==> config.mk <==
export PLATFORM = ihp-sg13g2
export DESIGN_NAME = pattern_player
export DESIGN_NICKNAME = d
export VERILOG_FILES = /design/src/rtl/pattern_player.sv
export SDC_FILE = /design/constraint.sdc
export NUM_CORES = 1
export LEC_CHECK = 0
export BUFFER_PORTS_ARGS = -buffer_cell sg13g2_buf_2
export CAP_MARGIN = 25
export CORE_MARGIN = 22
export CORE_UTILIZATION = 63
export DETAILED_ROUTE_END_ITERATION = 10
export GPL_TIMING_DRIVEN = 0
export PLACE_DENSITY = 0.93
export SETUP_SLACK_MARGIN = 0.02
export SYNTH_ARGS = -nofsm -noshare
export SYNTH_HDL_FRONTEND = slang
export SYNTH_SLANG_ARGS = --single-unit
==> constraint.sdc <==
create_clock -name clk -period 3.56 [get_ports clk]
set_input_delay 0.534 -clock clk [delete_from_list [all_inputs] [get_ports clk]]
set_output_delay 0.534 -clock clk [all_outputs]
set_load 0.05 [all_outputs]
==> src/rtl/pattern_player.sv <==
// pattern_player
//   Stimulus sequencer. Plays back a DEPTH x WIDTH pattern table, holding
//   each entry for max(hold,1) clocks, one-shot or looping, with a
//   start/stop/done handshake. The table is written through wr_* while idle.
//
//   Optional build macro: PATTERN_PLAYER_TOGGLE_EN
//     adds the tog[1:0] output and a HALF-clock period counter.
//     tog[0] inverts every HALF clocks and tog[1] every 2*HALF clocks
//     while busy.
//
// Ports
//   clk       rising-edge clock
//   rst       synchronous active-high reset
//   wr_en     table write strobe (honoured only while idle)
//   wr_addr   table write address
//   wr_data   table write data
//   hold      clocks per pattern (0 is treated as 1), latched on start
//   last_idx  final index of a pass, latched on start
//   loop      1 = wrap to index 0 after last_idx (sampled at pass end)
//   start     begin playback
//   stop      abort playback (wins over start and over end-of-pattern)
//   dout      current pattern
//   idx       index of current pattern
//   busy      playback in progress
//   done      one-clock pulse at the normal end of a one-shot pass
//   tog       periodic outputs (toggle build only)
module pattern_player #(
  parameter int WIDTH  = 6,
  parameter int AW     = 2,
  parameter int HOLD_W = 8,
  parameter int HALF   = 50
) (
  input  logic              clk,
  input  logic              rst,
  input  logic              wr_en,
  input  logic [AW-1:0]     wr_addr,
  input  logic [WIDTH-1:0]  wr_data,
  input  logic [HOLD_W-1:0] hold,
  input  logic [AW-1:0]     last_idx,
  input  logic              loop,
  input  logic              start,
  input  logic              stop,
  output logic [WIDTH-1:0]  dout,
  output logic [AW-1:0]     idx,
  output logic              busy,
  output logic              done
`ifdef PATTERN_PLAYER_TOGGLE_EN
  ,
  output logic [1:0]        tog
`endif
);

  localparam int DEPTH = 2**AW;

  if (HALF < 1) begin : g_bad_half
    $error("pattern_player: HALF must be >= 1");
  end

  typedef enum logic {IDLE, PLAY} state_t;

  state_t              state, state_d;
  logic [WIDTH-1:0]    mem [DEPTH];
  logic [WIDTH-1:0]    dout_q;
  logic [AW-1:0]       idx_q, last_q, idx_nx;
  logic [HOLD_W-1:0]   cnt, hold_q, hold_m1;
  logic                done_q;
  logic                load, step, wrap, finish;

  // Reload value is max(hold,1)-1 so the counter's zero marks the last
  // clock of the current pattern.
  assign hold_m1 = (hold == '0) ? '0 : hold - HOLD_W'(1);
  assign idx_nx  = idx_q + AW'(1);

  // ---------------- FSM next-state / event decode ----------------
  always_comb begin
    state_d = state;
    load    = 1'b0;
    step    = 1'b0;
    wrap    = 1'b0;
    finish  = 1'b0;
    unique case (state)
      IDLE: begin
        if (start && !stop) begin
          state_d = PLAY;
          load    = 1'b1;
        end
      end
      PLAY: begin
        if (stop) begin
          state_d = IDLE;
        end else if (cnt == '0) begin
          if (idx_q < last_q) step = 1'b1;
          else if (loop)      wrap = 1'b1;
          else begin
            finish  = 1'b1;
            state_d = IDLE;
          end
        end
      end
      default: state_d = IDLE;
    endcase
  end

  always_ff @(posedge clk) begin
    if (rst) state <= IDLE;
    else     state <= state_d;
  end

  // ---------------- table ----------------
  // Not reset; writes are locked out during playback so the pass being
  // played cannot change underneath dout.
  always_ff @(posedge clk) begin
    if (wr_en && state == IDLE) mem[wr_addr] <= wr_data;
  end

  // ---------------- playback datapath ----------------
  always_ff @(posedge clk) begin
    if (rst) begin
      dout_q <= '0;
      idx_q  <= '0;
      last_q <= '0;
      hold_q <= '0;
      cnt    <= '0;
      done_q <= 1'b0;
    end else begin
      done_q <= finish;
      if (load) begin
        idx_q  <= '0;
        dout_q <= mem[0];
        cnt    <= hold_m1;
        hold_q <= hold_m1;
        last_q <= last_idx;
      end else if (step) begin
        idx_q  <= idx_nx;
        dout_q <= mem[idx_nx];
        cnt    <= hold_q;
      end else if (wrap) begin
        idx_q  <= '0;
        dout_q <= mem[0];
        cnt    <= hold_q;
      end else if (state == PLAY && !stop && cnt != '0) begin
        cnt <= cnt - HOLD_W'(1);
      end
    end
  end

  assign dout = dout_q;
  assign idx  = idx_q;
  assign busy = (state == PLAY);
  assign done = done_q;

`ifdef PATTERN_PLAYER_TOGGLE_EN
  // ---------------- periodic toggles ----------------
  localparam int TW = (HALF > 1) ? $clog2(HALF) : 1;

  logic [TW-1:0] tcnt;

  // tog[1] flips whenever tog[0] falls, giving twice tog[0]'s period.
  always_ff @(posedge clk) begin
    if (rst) begin
      tog  <= 2'b00;
      tcnt <= '0;
    end else if (load) begin
      tog  <= 2'b00;
      tcnt <= '0;
    end else if (state == PLAY) begin
      if (tcnt == TW'(HALF - 1)) begin
        tcnt   <= '0;
        tog[0] <= ~tog[0];
        if (tog[0]) tog[1] <= ~tog[1];
      end else begin
        tcnt <= tcnt + TW'(1);
      end
    end
  end
`endif

endmodule

# Word-level counts from Yosys, hierarchy flattened
# Memory sizes are Yosys's and may differ from the RTL's.
# Cells that the tools add are included.
[word_totals]
reg_bits = 28
ram_bits = 24
memories = 1
output_inout_bits = 10
inputBits = 24
elab_cells = 55
[op_classes]
magnitude_cmp = 1
n_bitwise = 2
n_reduce_logical = 13
addsub = 3
muxes = 28
[memory_table]
columns = ["name", "depth", "word_bits", "rd", "rd_ports_with_merged_regs", "write_ports", "line", "text"]
rows = [
  ["mem", 4, 6, 2, 0, 1, "62", "logic [WIDTH-1:0] mem [DEPTH];"],
]
[op_table]
columns = ["operator", "n"]
rows = [
  ["$mux W8", 5],
  ["$mux W6", 3],
  ["$mux W1", 17],
  ["$logic_not A8 Y1", 2],
  ["$sub A8 B1 Y8 const B", 2],
  ["$reduce_bool A8 Y1", 1],
  ["$reduce_or A5 Y1", 1],
  ["$logic_and A1 B1 Y1", 4],
  ["$mux W2", 2],
  ["$reduce_bool A4 Y1", 1],
  ["$reduce_bool A3 Y1", 1],
  ["$add A2 B1 Y2 const B", 1],
  ["$lt A2 B2 Y1", 1],
  ["$not A1 Y1", 2],
  ["$pmux W1 S2", 1],
  ["$reduce_bool A2 Y1", 1],
  ["$reduce_or A2 Y1", 1],
  ["$logic_not A1 Y1", 1],
]

# Depth between registers and ports, before layout
# Gate-level depths: netlist of run 1.
[logic_depth]
ltp_word = 8
ltp_mapped = 7
depth_no_buf = 5

# Least setup slack after synthesis of run 1
# OpenSTA, ideal clock, no wires.
[synth_timing]
path_kind = "in2reg"
startpoint = "input stop"
endpoint = "register dout_q[0], in the netlist dout[0]"
setup_slack_ps = 2121
n_path_buf = 2
setup_time_ps = 126
path_stages = 7
required_time_ps = 3434
arrival_ps = 1313
cell_sequence = "nor2b_1 > and4_1 > buf_8 > o21ai_1 > buf_4 > a221oi_1 > nor3_1"
[synth_between]
elab_chain_len = 5
word_cells_on_any_way = 11
classes_between = "8 x mux; 3 x reduce/logical"
[synth_lines]
columns = ["item", "line", "text"]
rows = [
  ["from (decl)", "42", "input logic stop,"],
  ["$logic_not A1 Y1", "83", "if (start && !stop) begin"],
  ["$logic_and A1 B1 Y1", "83", ""],
  ["$mux W1", "83", ""],
  ["$mux W1", "81", "unique case (state)"],
  ["$reduce_bool A3 Y1 (no source line) or $mux W6 (tied branches)", "n/a", ""],
  ["to (signal assigned)", "129", "dout_q <= mem[0];"],
  ["to (signal assigned)", "135", "dout_q <= mem[idx_nx];"],
  ["to (signal assigned)", "139", "dout_q <= mem[0];"],
  ["to (decl)", "63", "logic [WIDTH-1:0] dout_q;"],
]
# Several ways; a longest one is shown, not always the timed one.
# A chain may end at the register's enable or synchronous reset.

# Worst setup path in the final report of run 1
[layout_timing]
startpoint = "register idx_q[1], in the netlist idx[1]"
endpoint = "register cnt[6]"
[layout_between]
elab_chain_len = 8
word_cells_on_any_way = 13
classes_between = "1 x order compare; 11 x mux; 1 x reduce/logical"
[layout_lines]
columns = ["item", "line", "text"]
rows = [
  ["from (decl)", "64", "logic [AW-1:0] idx_q, last_q, idx_nx;"],
  ["from (signal assigned)", "134", "idx_q <= idx_nx;"],
  ["$lt A2 B2 Y1 (*)", "92", "if (idx_q < last_q) step = 1'b1;"],
  ["$mux W1", "92", ""],
  ["$mux W1", "91", "end else if (cnt == '0) begin"],
  ["$mux W1", "89", "if (stop) begin"],
  ["$mux W1", "81", ""],
  ["$mux W8", "137", "end else if (wrap) begin"],
  ["$mux W8", "133", "end else if (step) begin"],
  ["$mux W8", "127", "if (load) begin"],
  ["to (signal assigned)", "130", "cnt <= hold_m1;"],
  ["to (signal assigned)", "136", "cnt <= hold_q;"],
  ["to (signal assigned)", "140", "cnt <= hold_q;"],
  ["to (decl)", "65", "logic [HOLD_W-1:0] cnt, hold_q, hold_m1;"],
]
# Mark *: on every way between the ends. The rest lies on a longest branch, timed or not.

==> run_results.csv, run 1 <==
group,metric,value,unit
route,drc,0,
sta,fin_crit,1.84,ns
sta,skew,0.00602,ns
critical_path,crit_path_max_incr_delay,0.32,ns
die,rows,23,
die,core,7850,um^2
synth,netlist_area,5170,um^2
power_and_ir_drop,pwr-share-comb,15.7,%
critical_path,crit_path_start_kind,"register",
placed_design,post-dp-hpwl,8460,um
global_routing,grt_remaining_overflow,0,
power_and_ir_drop,leakage,145,nW
die,pin_count,34,
global_routing,grt_usage,8.28,%
sta,setup_viol,0,
route,ant_nets,0,
job,cap_violations,0,
synth,yosys_most_used_dff,"dfrbpq_1",
sta,drv_fanout,0,
layout,drive_gt1_share,14.3,%
global_routing,grt_first_pass_wirelength,16300,um
die,fp.dieW,135,um
critical_path,worstPathArrival,1.93,ns
critical_path,path_cells,"buf_8, buf_1, nand2b_1, a21o_1, buf_4, buf_1, nor4_2, nor4_1, nor4_1",
global_routing,antenna_found_initial,0,
power_and_ir_drop,seqPwrFrac,67.8,%
route,wl,10500,um
hold_path,min_from,"hold_q[0]$_SDFFE_PP0P_",
power_and_ir_drop,p_sw_share,20.2,%
sta,maxSlewViolCount,0,
clock_tree,clock-sinks,52,
sta,rsz0062_at_grt,"no",
route,drtIter0Drc,202,
synth,synth_cell_types,33,
hold_path,whs_endpoint,"hold_q[0]$_SDFFE_PP0P_",
critical_path,worstPathMaxFanout,8,
critical_path,criticalPathCategory,"reg -> reg",
sta,worst_pin_slew,0.625,ns
clock_tree,insertion_delay,0.24,ns
clock_tree,clockBufferDepth,2,
die,die_h,135,um
sta,final-hold-violation-count,0,
synth,syn_avg_cell_area,18.2,um^2
sta,slew_headroom,75.1,%
critical_path,worstSetupEndpointType,"register",
route,drt_first_pass_iters,4,
clock_tree,path_clk_slew,0.05,ns
placed_design,post_dp_cell_area,5910,um^2
sta,holdWs,0.320,ns
placed_design,numPortBuffers,32,
global_routing,grt_pass1_vias,2421,
layout,design_area,6070,um^2
critical_path,reg2reg_from,"idx[1]$_SDFFE_PP0P_",
synth,synth_warnings,1,
synth,synth-seq-cells,52,
sta,fmax,0.543,GHz
layout,area_growth,17.3,%
critical_path,worstReg2RegEnd,"cnt[6]$_SDFFE_PP0P_",
die,n_tap_cell,0,
clock_tree,cts_hold_buf,0,
die,start_util,65.9,%
power_and_ir_drop,power_density,224,nW/um^2
clock_tree,cts_tree,"done",
die,dieArea,18100,um^2
power_and_ir_drop,vdd_ir_drop_max,2.41,mV
clock_tree,cts_root_buf,"buf_4",
critical_path,worstPathRequired,3.64,ns
hold_path,worstHoldPathCells,2,
hold_path,min_path_type,"reg -> reg",
critical_path,slowest_stage,"nor4_2",
sta,min_period_over_period,51.8,%
route,wl_per_cell,26.9,um
critical_path,r2r_setup_slack,1.72,ns
synth,ys_seq_area_share,49.2,%
placed_design,globalplace.congestion,0.484,
clock_tree,postCtsSetupBuffers,0,
global_routing,grt_max_degree,9,
power_and_ir_drop,pwr-share-clk,16.5,%
route,vias,2461,
synth,netlist_instances,285,
critical_path,reg2regPathDepth,9,
sta,tns,0,ns
clock_tree,post_cts_resized,0,
layout,final_util,77.3,%
clock_tree,cts_max_level,3,
layout,diodes,0,
outcome,outcome,"complete, no violations",
route,viasPerCell,6.28,
power_and_ir_drop,intPower,0.00108,W
power_and_ir_drop,p_sw,0.000274,W
layout,nets,414,
clock_tree,cts_buffers,9,
critical path: cells and delay by family (launching register included):
family	cells	cell delay, ns
compound gates	1	0.16
buf+inv	4	0.55
simple gates	4	0.77
flops	1	0.21
state kept, by name, summed over array words and instances (netlist names):
name    count
done        1
busy        1
cnt         8
hold_q      8
last_q      2
idx         2
dout        6
mem        24
metrics by stage:
stage,power (W),setup slack (ns),instances
after floorplan,0.00107,2.12,336
after global placement,0.00112,1.87,368
after detailed placement,0.00114,1.67,379
after CTS,0.00136,1.73,392
after global routing,0.00140,1.61,392
final,0.00136,1.72,392
power groups by stage:
stage / logic (W) / clock network [W] / registers (W)
finish: 0.000213 / 0.000224 / 0.000922
floorplan: 0.000144 / 0 / 0.000930
global route: 0.000232 / 0.000246 / 0.000927
CTS: 0.000209 / 0.000227 / 0.000922
detailed placement: 0.000207 / 0 / 0.000933
global placement: 0.000194 / 0 / 0.000928
layer usage:
metal | global-route usage, % | vias up | wire [um]
Metal5 | 0 | - | 14
Metal4 | 0.290 | 2 | 762
Metal3 | 10.5 | 128 | 3870
Metal2 | 24.2 | 1088 | 5890
Metal1 | - | 1243 | -
area by class of cell:
cell class                      instances  area (um^2)
Sequential cell                        52         2550
Multi-Input combinational cell        199         2310
Fill cell                             336         1780
Tie cell                               52          377
Timing Repair Buffer                   43          370
Buffer                                 17          221
Clock buffer                            9          131
Inverter                               16         87.1
Clock inverter                          4         21.8
layout by cell type, fill, tap and decap left out:
cell type,n
buf_2,32
tiehi,52
dlygate4sd2_1,1
nand2_2,1
nor2_1,18
buf_1,17
or3_1,2
buf_8,2
or4_1,4
a22oi_1,5
or2_1,4
buf_4,17
nor4_2,2
dfrbpq_1,52
and3_1,3
a221oi_1,12
a21oi_1,18
and4_1,2
mux2_1,19
o21ai_1,18
nor2_2,1
nand2_1,15
nor2b_1,5
and2_1,6
nor3_1,27
xnor2_1,4
inv_1,20
nand3_1,6
nand2b_1,7
mux4_1,6
nor4_1,8
nand4_1,1
a21o_1,4
mux2_2,1
cells by family (layout without fill, tap and decap cells):
group | after synthesis | after routing | share of synthesized area (%)
buf+inv | 33 | 89 | 5.96
xor+xnor | 4 | 4 | 1.12
compound gates | 57 | 57 | 11.7
simple gates | 112 | 112 | 20.3
flops | 52 | 52 | 49.2
other cells | 1 | 52 | 0.140
mux | 26 | 26 | 11.5
worst max-delay path by stage:
stage	start	slack (ns)	to	depth (start not counted)
2_1_floorplan	stop	2.12	dout[0]$_SDFFE_PP0P_	7
3_3_place_gp	stop	1.87	dout[4]$_SDFFE_PP0P_	8
3_5_place_dp	stop	1.67	dout[5]$_SDFFE_PP0P_	9
4_1_cts	idx[1]$_SDFFE_PP0P_	1.73	cnt[6]$_SDFFE_PP0P_	9
5_1_grt	idx[1]$_SDFFE_PP0P_	1.61	cnt[6]$_SDFFE_PP0P_	9
6_report	idx[1]$_SDFFE_PP0P_	1.72	cnt[6]$_SDFFE_PP0P_	9
synth_stat cells, drive strengths merged (4+ instances only):
library cell  count  area [um^2]
a21o              4         50.8
a21oi            18          163
a221oi           12          174
a22oi             5         54.2
and2              6         54.4
buf              16          207
dfrbpq           52         2550
inv              16         87.1
mux2             20          365
mux4              6          229
nand2            16          120
nand2b            7         63.5
nand3             6         54.4
nor2             19          142
nor2b             5         45.4
nor3             27          245
nor4             10          131
o21ai            18          163
or2               4         36.3
or4               4         58.1
xnor2             4         58.1
Note: power is estimated with default switching activity, not from simulation.
==> inputs of run 2 (changes only) <==
--- a/config.mk
+++ b/config.mk
@@ -8,10 +8,10 @@
 export BUFFER_PORTS_ARGS = -buffer_cell sg13g2_buf_2
 export CAP_MARGIN = 25
 export CORE_MARGIN = 22
-export CORE_UTILIZATION = 63
+export CORE_UTILIZATION = 53
 export DETAILED_ROUTE_END_ITERATION = 10
 export GPL_TIMING_DRIVEN = 0
-export PLACE_DENSITY = 0.93
+export PLACE_DENSITY = 0.84
 export SETUP_SLACK_MARGIN = 0.02
 export SYNTH_ARGS = -nofsm -noshare
 export SYNTH_HDL_FRONTEND = slang
==> constraint.sdc (replaced) <==
create_clock -name clk -period 1.65 [get_ports clk]
set_input_delay 0.2475 -clock clk [delete_from_list [all_inputs] [get_ports clk]]
set_output_delay 0.2475 -clock clk [all_outputs]
set_load 0.05 [all_outputs]
==> run_results.csv, run 2 (same netlist as run 1, synthesis figures left out) <==
group,metric,value,unit
sta,rsz0062_at_grt,"no",
sta,final-hold-violation-count,0,
global_routing,grt_first_pass_wirelength,15800,um
layout,largest_reg_flops,24,
critical_path,worstPathArrival,1.59,ns
global_routing,antenna_found_initial,0,
layout,fin_cells,398,
clock_tree,insertion_delay,0.24,ns
sta,min_period_over_period,91.1,%
sta,worst_pin_slew,0.566,ns
critical_path,worstSetupEndpointType,"register",
placed_design,post-dp-hpwl,7830,um
power_and_ir_drop,p_sw_share,19.9,%
die,core,9300,um^2
power_and_ir_drop,pwr-share-comb,16.1,%
sta,worst_slack,0.146,ns
layout,top_register,"mem",
clock_tree,path_clk_slew,0.05,ns
job,cap_violations,0,
clock_tree,cts_max_level,3,
die,fp.dieW,143,um
critical_path,worstPathMaxFanout,8,
route,wl,9990,um
layout,nets,420,
layout,area_growth,18.8,%
route,vias,2454,
layout,diodes,0,
power_and_ir_drop,finalPower,0.00293,W
clock_tree,cts_buffers,9,
critical_path,crit_path_max_incr_delay,0.21,ns
power_and_ir_drop,pwr-share-clk,16.3,%
sta,drv_fanout,0,
critical_path,critical-path-top-delay-family,"buffers and inverters",
sta,slew_headroom,77.4,%
power_and_ir_drop,leakage,227,nW
critical_path,criticalPathCategory,"reg -> reg",
sta,tns,0,ns
clock_tree,clock-sinks,52,
placed_design,dp_worst_setup_slack,-0.153,ns
route,ant_nets,0,
die,pin_count,34,
die,start_util,55.6,%
die,die_h,143,um
sta,maxSlewViolCount,0,
sta,fmax,0.665,GHz
layout,drive_gt1_share,16.1,%
route,drtIter0Drc,211,
route,metal2_length,5520,um
power_and_ir_drop,intPower,0.00235,W
placed_design,dp.cells,379,
die,rows,25,
power_and_ir_drop,power_density,478,nW/um^2
route,dr_wl_metal4,611,um
clock_tree,cts_hold_buf,0,
layout,reg.largest.list,"mem (24), cnt (8), hold_q (8)",
route,drc,0,
power_and_ir_drop,p_sw,0.000583,W
global_routing,grt_remaining_overflow,0,
placed_design,numPortBuffers,32,
route,viasPerCell,6.17,
sta,skew,0.00698,ns
clock_tree,cts_tree,"done",
sta,holdWs,0.190,ns
route,wl_metal3,3860,um
layout,layout_common_cells,"52 x dfrbpq_1, 52 x tiehi, 35 x buf_2",
critical_path,path_cells,"buf_8, buf_4, nand2b_1, a21o_1, buf_4, buf_4, nor4_2, buf_2, nor3_1, a221oi_1",
sta,fin_crit,1.50,ns
global_routing,grt_max_degree,9,
global_routing,grt_usage,6.99,%
power_and_ir_drop,seqPwrFrac,67.7,%
power_and_ir_drop,vdd_ir_drop_max,3.24,mV
global_routing,grt_pass1_vias,2427,
die,dieArea,20400,um^2
clock_tree,cts_root_buf,"buf_4",
critical_path,slowest_stage,"dfrbpq_1",
outcome,outcome,"complete, no violations",
route,drt_first_pass_iters,4,
placed_design,globalplace.congestion,0.481,
route,wl_per_cell,25.1,um
clock_tree,clockBufferDepth,2,
critical_path,worstPathRequired,1.74,ns
critical_path,path_buf_inv,5,
hold_path,min_path_type,"in -> reg",
critical_path,crit_path_start_kind,"register",
die,n_tap_cell,0,
sta,setup_viol,0,
critical_path,path_common_cell,"buf_4",
run 2: cell count changes in the layout (fill, tap and decap cells not counted):
cell / before / now
nor2_2: 1 / 2
nor2b_2: 0 / 1
nor2_1: 18 / 17
buf_4: 17 / 20
nor2b_1: 5 / 4
buf_2: 32 / 35
run 2: cell type report:
cell class	instances	area, um^2
Buffer	17	221
Clock buffer	9	131
Clock inverter	4	21.8
Fill cell	470	3160
Inverter	16	87.1
Multi-Input combinational cell	199	2320
Sequential cell	52	2550
Tie cell	52	377
Timing Repair Buffer	49	441
run 2: what timing repair did:
item,in CTS,in global routing
setup buffers,3,3
pin swaps,3,5
endpoints found under the hold margin,0,0
endpoints found under the setup margin,10,11
gates resized for setup,2,7
run 2: tightest hold or removal path, cell delays in order:
cell and delay, ns:
buf_2 0.07, nand2_1 0.04, o21ai_1 0.04
run 2: path summary, 6_finish.rpt:
| check | start | endpoint | slack [ns] | depth (start not counted) |
|---|---|---|---|---|
| min reg2reg | last_q[1]$_SDFFE_PP0P_ | last_q[1]$_SDFFE_PP0P_ | 0.32 | 2 |
| min | wr_data[4] | mem[0][4]$_DFFE_PP_ | 0.19 | 3 |
| max reg2reg | idx[1]$_SDFFE_PP0P_ | cnt[3]$_SDFFE_PP0P_ | 0.15 | 10 |
| max | idx[1]$_SDFFE_PP0P_ | cnt[3]$_SDFFE_PP0P_ | 0.15 | 10 |
run 2: metal layers:
metal	vias to the layer above	part of all wire, %	global-route usage [%]
Metal5	-	0.030	0
Metal4	2	6.1	0.234
Metal3	104	39	9.48
Metal2	1092	55	19.6
Metal1	1256	-	-
run 2: power by group through the flow:
stage                     Sequential [W]  Clock (W)  Combinational [W]
after detailed placement         0.00201          0           0.000446
final                            0.00199   0.000478           0.000471
after global routing             0.00200   0.000530           0.000515
after global placement           0.00200          0           0.000423
after floorplan                  0.00201          0           0.000311
after CTS                        0.00199   0.000489           0.000454
run 2: stage by stage:
step	area (um^2)	util, %
6_report	6140	66.1
5_1_grt	6140	66.1
3_5_place_dp	5910	63.6
3_3_place_gp	5830	62.7
4_1_cts	6090	65.5
2_1_floorplan	5540	-
==> inputs of run 3 (changes only) <==
--- a/config.mk
+++ b/config.mk
@@ -7,11 +7,13 @@
 export LEC_CHECK = 0
 export BUFFER_PORTS_ARGS = -buffer_cell sg13g2_buf_2
 export CAP_MARGIN = 25
+export CELL_PAD_IN_SITES_DETAIL_PLACEMENT = 0
+export CELL_PAD_IN_SITES_GLOBAL_PLACEMENT = 1
 export CORE_MARGIN = 22
-export CORE_UTILIZATION = 53
+export CORE_UTILIZATION = 43
 export DETAILED_ROUTE_END_ITERATION = 10
 export GPL_TIMING_DRIVEN = 0
-export PLACE_DENSITY = 0.84
+export PLACE_DENSITY = 0.83
 export SETUP_SLACK_MARGIN = 0.02
 export SYNTH_ARGS = -nofsm -noshare
 export SYNTH_HDL_FRONTEND = slang
==> constraint.sdc (replaced) <==
create_clock -name clk -period 1.35 [get_ports clk]
set_input_delay 0.2025 -clock clk [delete_from_list [all_inputs] [get_ports clk]]
set_output_delay 0.2025 -clock clk [all_outputs]
set_load 0.05 [all_outputs]
==> run_results.csv, run 3 (same netlist as run 1, synthesis figures left out) <==
group,metric,value,unit
outcome,outcome,"complete, but fails checks",
critical_path,crit_path_max_incr_delay,0.20,ns
global_routing,grt_pass1_vias,2420,
layout,nets,440,
route,top_layer,"Metal4",
global_routing,grt_usage,6.00,%
placed_design,globalplace.congestion,0.491,
route,drc,0,
power_and_ir_drop,power_density,556,nW/um^2
placed_design,numPortBuffers,32,
sta,worst_pin_slew,0.324,ns
route,ant_nets,0,
global_routing,grt_first_pass_wirelength,15900,um
critical_path,worstPathArrival,1.44,ns
route,metal2_length,5510,um
sta,skew,0.00969,ns
critical_path,worstSetupEndpointType,"register",
layout,area_growth,27.8,%
critical_path,path_cells,"buf_8, buf_16, nand2b_1, a21o_2, buf_8, buf_16, nor4_2, buf_2, nor3_2, a221oi_1",
sta,fin_crit,1.35,ns
clock_tree,clock-sinks,52,
power_and_ir_drop,vdd_ir_drop_max,4.05,mV
route,wl_per_cell,25.0,um
sta,fmax,0.741,GHz
job,cap_violations,0,
critical_path,worstPathMaxFanout,4,
placed_design,post_dp_cell_area,5920,um^2
outcome,violations,"setup timing",
route,wl_metal3,4610,um
global_routing,grt_max_degree,9,
die,dieArea,23600,um^2
die,pin_count,34,
sta,setup_viol,1,
die,core,11600,um^2
layout,final_common_cell,"tiehi",
layout,design_area,6610,um^2
layout,fill_cells,631,
clock_tree,cts_buffers,9,
route,vias,2464,
die,rows,28,
sta,worst_slack,-0.000272,ns
clock_tree,insertion_delay,0.24,ns
die,start_util,44.7,%
layout,final_util,57.1,%
clock_tree,clockBufferDepth,2,
layout,layout_common_cells,"52 x tiehi, 45 x dfrbpq_1, 38 x buf_2",
die,fp.dieW,154,um
placed_design,dp_worst_setup_slack,-0.434,ns
placed_design,dp.cells,379,
clock_tree,cts_tree,"done",
sta,min_period_over_period,100,%
critical_path,critical-path-top-delay-family,"buffers and inverters",
die,n_tap_cell,0,
power_and_ir_drop,leakage,346,nW
global_routing,grt_remaining_overflow,0,
critical_path,criticalPathCategory,"reg -> reg",
sta,rsz0062_at_grt,"yes",
route,wl,10500,um
layout,fin_cells,421,
critical_path,slowest_stage,"dfrbpq_2",
layout,reg.largest.list,"mem (24), cnt (8), hold_q (8)",
sta,slew_headroom,87.1,%
global_routing,antenna_found_initial,0,
sta,maxSlewViolCount,0,
layout,largest_reg_flops,24,
route,drtIter0Drc,159,
route,drt_first_pass_iters,4,
critical_path,path_buf_inv,5,
layout,top_register,"mem",
layout,drive_gt1_share,21.9,%
critical_path,crit_path_start_kind,"register",
route,dr_wl_metal4,412,um
critical_path,worstPathRequired,1.44,ns
placed_design,post-dp-hpwl,7900,um
clock_tree,cts_max_level,3,
hold_path,min_path_type,"in -> reg",
die,die_h,154,um
clock_tree,cts_root_buf,"buf_4",
route,viasPerCell,5.85,
layout,diodes,0,
clock_tree,path_clk_slew,0.05,ns
sta,final-hold-violation-count,0,
sta,drv_fanout,0,
-- run 3: cell count changes in the layout (fill, tap and decap cells not counted), sizes merged --
cell  change
buf      +23
-- run 3: cell type report --
| class | instances | area, um^2 | share of cell area [%] |
|---|---|---|---|
| tie | 52 | 377 | 5.71 |
| sequential | 52 | 2560 | 38.7 |
| clock inverter | 4 | 21.8 | 0.329 |
| multi-input combinational | 199 | 2410 | 36.4 |
| timing repair buffer | 69 | 778 | 11.8 |
| inverter | 16 | 87.1 | 1.32 |
| buffer | 17 | 230 | 3.48 |
| clock buffer | 12 | 152 | 2.30 |
-- run 3: repair_timing --
action,CTS,global route
resized for setup,20,23
pin swaps,7,23
hold buffers,0,0
setup buffers,12,14
setup endpoints to repair,21,19
-- run 3: final timing paths --
path                                          endpoint  cells past startpoint  slack, ns                start
worst max-delay path               cnt[7]$_SDFFE_PP0P_                     10    -0.0003  idx[1]$_SDFFE_PP0P_
worst min-delay path            last_q[1]$_SDFFE_PP0P_                      3       0.14          last_idx[1]
worst max register to register     cnt[7]$_SDFFE_PP0P_                     10    -0.0003  idx[1]$_SDFFE_PP0P_
worst min register to register     mem[0][1]$_DFFE_PP_                      2       0.32  mem[0][1]$_DFFE_PP_
-- run 3: worst reg2reg max path: cells and delay by family (launching register included) --
family | cells | stage delay, ns
buffers and inverters | 5 | 0.44
AO/OA/AOI/OAI | 2 | 0.31
AND/OR/NAND/NOR | 3 | 0.26
flip-flops | 1 | 0.20
-- run 3: per-stage QoR --
stage / setup TNS, ns / hold slack [ns] / total power [W]
after floorplan: 0 / 0.263 / 0.00283
after global placement: -0.570 / 0.294 / 0.00297
after detailed placement: -4.64 / 0.302 / 0.00300
after CTS: 0 / 0.131 / 0.00364
after global routing: -0.322 / 0.121 / 0.00383
final: -0.000272 / 0.141 / 0.00368
-- run 3: layer usage --
metal / up-vias / track usage (%)
Metal2: 1092 / 14.9
Metal1: 1298 / -
Metal3: 74 / 9.74
Metal5: - / 0
Metal4: 0 / 0
-- run 3: report_power, final --
| part | switching, W | total [W] | internal [W] |
|---|---|---|---|
| registers | 0.0000838 | 0.00243 | 0.00235 |
| clock network | 0.000342 | 0.000622 | 0.000280 |
| logic | 0.000312 | 0.000625 | 0.000312 |
| total | 0.000739 | 0.00368 | 0.00294 |
